### src/rtl/rf_pkg.sv
// rtl/rf_pkg.sv - shared widths, word type and sequencer state encoding
`timescale 1ns/1ps
package rf_pkg;

  localparam int N      = 8;
  localparam int DATA_W = 4;
  localparam int IDX_W  = $clog2(N);
  localparam int CNT_W  = $clog2(N * (N - 1) / 2 + 1);

  typedef logic [DATA_W-1:0] rf_word_t;

  typedef enum logic [1:0] {
    IDLE = 2'd0,
    CMP  = 2'd1,
    SWP  = 2'd2,
    DONE = 2'd3
  } sort_state_t;

endpackage

### src/rtl/order_cmp.sv
// rtl/order_cmp.sv - unsigned adjacent-pair order check for the bubble sort
`timescale 1ns/1ps
module order_cmp
  import rf_pkg::*;
(
  input  rf_word_t a,
  input  rf_word_t b,
  input  logic     desc,
  output logic     out_of_order
);

  // Equal values are never reported out of order, so the sort stays stable
  // and an all-equal file finishes without a single swap.
  assign out_of_order = desc ? (a < b) : (a > b);

endmodule

### src/rtl/rf_sort_ctrl.sv
// rtl/rf_sort_ctrl.sv - in-place bubble sort sequencer for the swap register file
`timescale 1ns/1ps
module rf_sort_ctrl #(
  parameter int N      = rf_pkg::N,
  parameter int IDX_W  = $clog2(N),
  parameter int DATA_W = rf_pkg::DATA_W,
  parameter int CNT_W  = $clog2(N * (N - 1) / 2 + 1)
) (
  input  logic                clk,
  input  logic                init_n,
  input  logic                start,
  input  logic                descending,
  input  logic [N*DATA_W-1:0] r,
  output logic                swap,
  output logic [IDX_W-1:0]    x,
  output logic [IDX_W-1:0]    y,
  output logic                busy,
  output logic                done,
  output logic [CNT_W-1:0]    swap_count
);

  rf_pkg::sort_state_t state;
  logic [IDX_W-1:0]    i;
  logic [IDX_W-1:0]    pass;
  logic                dirty;
  logic                desc_q;

  logic [DATA_W-1:0]   word [N];
  logic [IDX_W-1:0]    i_next;
  logic [IDX_W-1:0]    last_i;
  logic                pass_end;
  logic                final_pass;
  logic                out_of_order;

  // Advance decision shared by CMP (in-order) and SWP
  logic                dirty_eff;
  logic                adv_done;
  logic [IDX_W-1:0]    adv_i;
  logic [IDX_W-1:0]    adv_pass;
  logic                adv_dirty;

  // Unpack the flat register-file bus into indexable words
  always_comb begin
    for (int k = 0; k < N; k++) begin
      word[k] = r[k*DATA_W +: DATA_W];
    end
  end

  assign i_next     = i + 1'b1;
  // Each pass shrinks by one: the largest/smallest value has bubbled to the end.
  assign last_i     = IDX_W'(N - 2) - pass;
  assign pass_end   = (i >= last_i);
  assign final_pass = (pass == IDX_W'(N - 2));

  order_cmp u_order_cmp (
    .a            (word[i]),
    .b            (word[i_next]),
    .desc         (desc_q),
    .out_of_order (out_of_order)
  );

  // Next index/pass/dirty when leaving CMP (in order) or SWP
  always_comb begin
    dirty_eff = dirty | (state == rf_pkg::SWP);
    adv_done  = pass_end && (!dirty_eff || final_pass);
    adv_i     = pass_end ? '0 : i_next;
    adv_pass  = (pass_end && !adv_done) ? pass + 1'b1 : pass;
    adv_dirty = pass_end ? 1'b0 : dirty_eff;
  end

  // Sequencer FSM with registered command and handshake outputs
  always_ff @(posedge clk) begin
    if (!init_n) begin
      state      <= rf_pkg::IDLE;
      i          <= '0;
      pass       <= '0;
      dirty      <= 1'b0;
      desc_q     <= 1'b0;
      swap       <= 1'b0;
      x          <= '0;
      y          <= '0;
      busy       <= 1'b0;
      done       <= 1'b0;
      swap_count <= '0;
    end else begin
      swap <= 1'b0;
      x    <= '0;
      y    <= '0;
      done <= 1'b0;
      case (state)
        rf_pkg::IDLE: begin
          if (start) begin
            state      <= rf_pkg::CMP;
            i          <= '0;
            pass       <= '0;
            dirty      <= 1'b0;
            swap_count <= '0;
            desc_q     <= descending;
            busy       <= 1'b1;
          end
        end
        rf_pkg::CMP: begin
          if (out_of_order) begin
            // Swap takes its own cycle so the next compare sees the file updated.
            state <= rf_pkg::SWP;
            swap  <= 1'b1;
            x     <= i;
            y     <= i_next;
          end else begin
            state <= adv_done ? rf_pkg::DONE : rf_pkg::CMP;
            i     <= adv_i;
            pass  <= adv_pass;
            dirty <= adv_dirty;
            done  <= adv_done;
          end
        end
        rf_pkg::SWP: begin
          swap_count <= swap_count + 1'b1;
          state      <= adv_done ? rf_pkg::DONE : rf_pkg::CMP;
          i          <= adv_i;
          pass       <= adv_pass;
          dirty      <= adv_dirty;
          done       <= adv_done;
        end
        rf_pkg::DONE: begin
          state <= rf_pkg::IDLE;
          busy  <= 1'b0;
        end
        default: begin
          state <= rf_pkg::IDLE;
          busy  <= 1'b0;
        end
      endcase
    end
  end

endmodule

### config.mk
export PLATFORM = ihp-sg13g2
export DESIGN_NAME = rf_sort_ctrl
export DESIGN_NICKNAME = d
export VERILOG_FILES = /design/src/rtl/rf_pkg.sv /design/src/rtl/order_cmp.sv /design/src/rtl/rf_sort_ctrl.sv
export SDC_FILE = /design/constraint.sdc
export NUM_CORES = 1
export LEC_CHECK = 0
export BUFFER_PORTS_ARGS = -buffer_cell sg13g2_buf_2
export CAP_MARGIN = 30
export CORE_MARGIN = 20
export CORE_UTILIZATION = 48
export DETAILED_ROUTE_END_ITERATION = 12
export MAX_ROUTING_LAYER = Metal4
export PLACE_DENSITY_LB_ADDON = 0.1
export SYNTH_ARGS = -nofsm -noshare
export SYNTH_HDL_FRONTEND = slang
export SYNTH_SLANG_ARGS = --single-unit
export TNS_END_PERCENT = 50
### constraint.sdc
create_clock -name clk -period 1.8 [get_ports clk]
set_clock_uncertainty 0.05 [all_clocks]
set_input_delay 0.45 -clock clk [delete_from_list [all_inputs] [get_ports clk]]
set_output_delay 0.45 -clock clk [all_outputs]
set_load 0.01 [all_outputs]
After elaboration in Yosys (flattened, before gate mapping):

Index checks and enable logic that the tools add are counted.

* multiplexer cells: 29
* add/subtract/negate cells: 4
* bitwise gates (word level): 3
* equality and inequality tests: 6
* $lt $le $gt $ge: 5
* reductions and logical operators: 15

Operator list (count)
* binary-select mux 4 bit (select 3 bit): 2
* case mux 3 bit (3 select lines): 2
* two-way mux 4 bit: 4
* two-way mux 3 bit: 5
* case mux 5 bit (2 select lines): 1
* greater-or-equal comparator 4 bit (second input constant): 2
* NOT 3 -> 4 bit: 2
* case mux 2 bit (4 select lines): 1
* AND reduction 2 bit: 4
* two-way mux 1 bit: 7
* adder 3 x 1 -> 3 bit (second input constant): 2
* two-way mux 2 bit: 3
* AND reduction 3 bit: 2
* adder 5 x 1 -> 5 bit (second input constant): 1
* two-way mux 5 bit: 1
* == test 2 bit (second input constant): 2
* greater-than comparator 4 bit: 1
* less-than comparator 4 bit: 1
* != test 2 bit (second input constant): 2
* case mux 1 bit (2 select lines): 2
* nonzero test 2 bit: 2
* == test 3 bit (second input constant): 1
* greater-or-equal comparator 3 bit: 1
* case mux 1 bit (3 select lines): 1
* other kinds (8): 10

* logic and storage cells: 73
* bits of input ports: 36
* bits in registers: 24

Longest topological paths before layout:

* word-level depth: 10
* gate-level depth with buffers: 12
* depth with buffers taken out: 9

Hierarchy:

From an unflattened synthesis, not the netlist that was laid out.

* cell total of the unflattened synthesis: 202
* area total of the unflattened synthesis: 3347.3 um^2

Modules (own cells, without submodules)
* rf_sort_ctrl: times used 1, area each 3176.7 um^2, cells each 184
* order_cmp: times used 1, area each 170.6 um^2, cells each 18

Worst setup path after synthesis:

No wires, ideal clock.

* path kind: input to register
* start: in r[8]
* end: reg i[0]
* cell stages on the path: 9
* data required time: 1.631 ns
* data arrival time: 1.758 ns
* path slack: -0.127 ns
* cell sequence: mux2_1 -> nor2b_1 -> mux4_1 -> a21o_1 -> a21o_1 -> a221oi_1 -> o21ai_1 -> mux2_1 -> nor2_2

* cells in the longest elaborated chain, start to end: 7
* elaborated cells between the ends (all ways): 11

Ends and longest elaborated chain
* start: declaration: line rf_sort_ctrl.sv:13 `input logic [N*DATA_W-1:0] r,`
* binary-select mux 4 bit (select 3 bit) (on tied branches): line rf_sort_ctrl.sv:56, rf_sort_ctrl.sv:57
* two-way mux 4 bit (on tied branches) (2 in series): line rf_sort_ctrl.sv:56, rf_sort_ctrl.sv:57
* greater-than comparator 4 bit / less-than comparator 4 bit (equally long branches): line order_cmp.sv:14 `assign out_of_order = desc ? (a < b) : (a > b);`
* two-way mux 1 bit *: line order_cmp.sv:14
* != test 2 bit (no line) *
* AND reduction 3 bit (no line) *
* end signal: assignment: line rf_sort_ctrl.sv:111 `i <= adv_i;`
* end signal: assignment: line rf_sort_ctrl.sv:120 `i <= adv_i;`
* end: declaration: line rf_sort_ctrl.sv:23 `logic [IDX_W-1:0] i;`

Every way passes the cells marked *; elsewhere a longest branch is shown, timed or not. The select of a mux whose other input is x is not followed.
A chain may end at the register's enable or synchronous reset.

Worst setup path after layout:

* start: reg i[1]
* end: reg i[1]

* cells in the longest elaborated chain, start to end: 9
* elaborated cells between the ends (all ways): 18

Ends and longest elaborated chain
* adder 3 x 1 -> 3 bit: line rf_sort_ctrl.sv:49 `assign i_next = i + 1'b1;`
* NOT 3 -> 4 bit (not written as such): line rf_sort_ctrl.sv:57 `.b (word[i_next]),`
* binary-select mux 4 bit (select 3 bit): line rf_sort_ctrl.sv:57
* two-way mux 4 bit (not written as such) (2 in series): line rf_sort_ctrl.sv:57
* greater-than comparator 4 bit / less-than comparator 4 bit (equally long branches): line order_cmp.sv:14
* two-way mux 1 bit: line order_cmp.sv:14
* != test 2 bit (no line)
* AND reduction 3 bit (no line)

Several ways; a longest one is shown, not always the timed one. The select of a mux whose other input is x is not followed.

==> flow_metrics.env <==
export IMPL_path_clk_slew_ns=0.05
export IMPL_power_frac_seq=0.577
export IMPL_pre_cts_ws_ns=-0.1906
export IMPL_top_level_ports=50
export IMPL_clockPowerShare=0.167
export IMPL_cp_arrival_ns=1.85
export IMPL_p_leak_uw=0.1968
export IMPL_synth_warnings=1
export IMPL_area_delta_synth_final_pct=28.99
export IMPL_track_usage=0.09062
export IMPL_clock_latency_ns=0.19
export IMPL_finalHoldViolCount=0
export IMPL_initialDrtViolationCount=103
export IMPL_power_switching_uw=291.8
export IMPL_rows=23
export IMPL_yosysMostFrequentCell="dfrbpq_1"
export IMPL_vias=2146
export IMPL_status="finished, violations left"
export IMPL_power_density_nw_per_um2=258.0
export IMPL_dp_cells=385
export IMPL_max_slew_margin=0.9148
export IMPL_yosysSeqAreaShare=0.2986
export IMPL_peakVddDrop_mv=3.551
export IMPL_fin_crit_ns=1.820
export IMPL_nets=435
export IMPL_drive_above_1_share=0.2191
export IMPL_hpwl_um=6627
export IMPL_netlist_area_um2=3937
export IMPL_place_congestion=0.6470
export IMPL_drv_slew=0
export IMPL_drc=0
export IMPL_cpMaxStageDelayCell="dfrbpq_2"
export IMPL_ctsHoldBuffers=0
export IMPL_drt_total_wl_um=8090
export IMPL_antenna_found_initial=0
export IMPL_metal3_length_um=3624
export IMPL_tightest_slew_ns=0.2137
export IMPL_firstDrtPassIters=4
export IMPL_hold_class="reg2reg"
export IMPL_cts_root_buf="buf_4"
export IMPL_setup_violations_final=2
export IMPL_comb_power_share=0.256
export IMPL_stdcell_area_um2=5079
export IMPL_period_share=1.011
export IMPL_finalNonFillerCells=397
export IMPL_multiInputGateArea_um2=2500
export IMPL_metal4WireLength_um=102
export IMPL_max_freq_mhz=549.3
export IMPL_start_util=0.5019
export IMPL_synth_common_cells="dfrbpq_1, o21ai_1, nor2_1"
export IMPL_die_x_um=130.6
export IMPL_register_area_um2=1179
export IMPL_die_area_um2=17050
export IMPL_synth_area_leaders="dfrbpq_1, mux2_1, mux4_1"
export IMPL_overflow=0
export IMPL_post_route_util=0.6473
export IMPL_core_um2=7845
export IMPL_netlist_cell_type_count=36
export IMPL_p_int_uw=1018
export IMPL_htreeDepth=2
export IMPL_rsz0062_at_grt="true"
export IMPL_numCtsBuffers=5
export IMPL_vias_per_cell=5.406
export IMPL_violations="setup timing"
export IMPL_crit_path_end_kind="register"
export IMPL_clockBufferDepth=2
export IMPL_avgSynthCellArea_um2=15.69
export IMPL_drt_metal2_wl_um=4364
export IMPL_synth_main_ff_cell="dfrbpq_1"
export IMPL_ys_seq_elements=24
export IMPL_drv_cap=0
export IMPL_tapCellCount=0
export IMPL_grt_max_degree=9
export IMPL_crit_top_cell="buf_2"
export IMPL_post_drt_wl_per_cell_um=20.38
export IMPL_drv_fanout=0
export IMPL_cp_top_family="compound AO/OA/AOI/OAI gates"
export IMPL_slowest_delay_ns=0.21
export IMPL_cts_sinks=24
export IMPL_worst_path_buf_inv=3
export IMPL_fp_dieH_um=130.6
export IMPL_grt_pass1_wl_um=12940
export IMPL_critPathKind="reg2reg"
export IMPL_swShare=0.2227
export IMPL_synth_top_area_share=0.2986
export IMPL_yosysTopAreaCell="dfrbpq_1"
export IMPL_ant_nets=0
export IMPL_grt_pass1_vias=2271
export IMPL_crit_fanout=5
export IMPL_hold_worst_slack_ns=0.2488
export IMPL_post_dp_cell_area_um2=4922
export IMPL_syn_inst=251
export IMPL_tritoncts="done"
export IMPL_layout_setup_ws_ns=-0.02049
export IMPL_antennaDiodeCount=0
export IMPL_critPathRequiredTime_ns=1.83
export IMPL_io_buffers=49
export IMPL_fill_cells=435
export IMPL_crit_chain="buf_2, mux2_2, mux4_1, and2_1, or2_1, a21o_1, a221oi_1, buf_2, o21ai_1, buf_2, a21o_1"
export IMPL_critPathLaunchType="register"
## final cells by class
| cell class | instances | area share |
|---|---|---|
| sequential | 24 | 0.2322 |
| multi-input combinational | 206 | 0.4923 |
| clock buffer | 5 | 0.01429 |
| tie | 24 | 0.03430 |
| inverter | 9 | 0.01036 |
| timing repair buffer | 129 | 0.2165 |
## kinds of logic (layout without fill, tap and decap cells)
logic type,Yosys count,in the layout,synth area share
simple gates,110,110,0.2576
compound gates,52,52,0.1331
mux,35,35,0.2055
xor+xnor,9,9,0.03318
other cells,1,24,0.001843
buf+inv,20,143,0.07005
flops,24,24,0.2986
## metal layers
metal | track usage | up-vias | part of all wire
Metal4 | 0 | 0 | 0.013
Metal3 | 0.1051 | 34 | 0.45
Metal2 | 0.1618 | 917 | 0.54
Metal1 | - | 1195 | -
Metal5 | - | - | 0
## power by group through the flow
stage               registers [uW]  clock network, uW  logic [uW]
floorplan                      763                  0         217
global placement               765                  0         317
detailed placement             765                  0         322
CTS                            756                226         330
global route                   757                246         370
finish                         756                219         335
## cells in the final DEF (no fill, tap or decap), drive strengths merged
master / instances
a21o: 11
a21oi: 15
a221oi: 1
a22oi: 4
and2: 7
and3: 2
and4: 2
buf: 134
dfrbpq: 24
inv: 9
mux2: 27
mux4: 8
nand2: 11
nand2b: 9
nand3: 15
nand3b: 8
nand4: 2
nor2: 22
nor2b: 13
nor3: 7
nor4: 3
o21ai: 21
or2: 7
or3: 1
or4: 1
tiehi: 24
xnor2: 5
xor2: 4
## worst reg2reg max path, stage delays in order, from the launching register on
cell and delay (ns):
dfrbpq_2 0.21, buf_2 0.09, mux2_2 0.18, mux4_1 0.21, and2_1 0.10, or2_1 0.12
a21o_1 0.12, a221oi_1 0.15, buf_2 0.13, o21ai_1 0.10, buf_2 0.12, a21o_1 0.13
## registers in the layout, summed over array words and instances (netlist names)
register,cells
i,3
pass,3
swap_count,5
x,3
busy,1
y,3
swap,1
done,1
dirty,1
desc_q,1
state,2
## final timing paths
path                  from             to  slack [ns]  cells past startpoint
max                   i[1]           i[1]       -0.02                     11
min          swap_count[3]  swap_count[3]        0.25                      2
min reg2reg  swap_count[3]  swap_count[3]        0.25                      2
max reg2reg           i[1]           i[1]       -0.02                     11
## metrics by stage
step,total power (uW),TNS [ns]
finish,1310,-0.02693
detailed placement,1087,-2.388
global placement,1082,-2.064
floorplan,980.4,-0.6548
global route,1373,-1.488
CTS,1311,-0.02553
## timing repair
action                                 in CTS  in global routing
endpoints found under the hold margin       0                  0
gates resized for setup                     5                  3
pin swaps                                   3                  4
setup endpoints to repair                  16                 17
setup buffers                               1                  6
No activity file was read; power rests on OpenSTA's default activity.
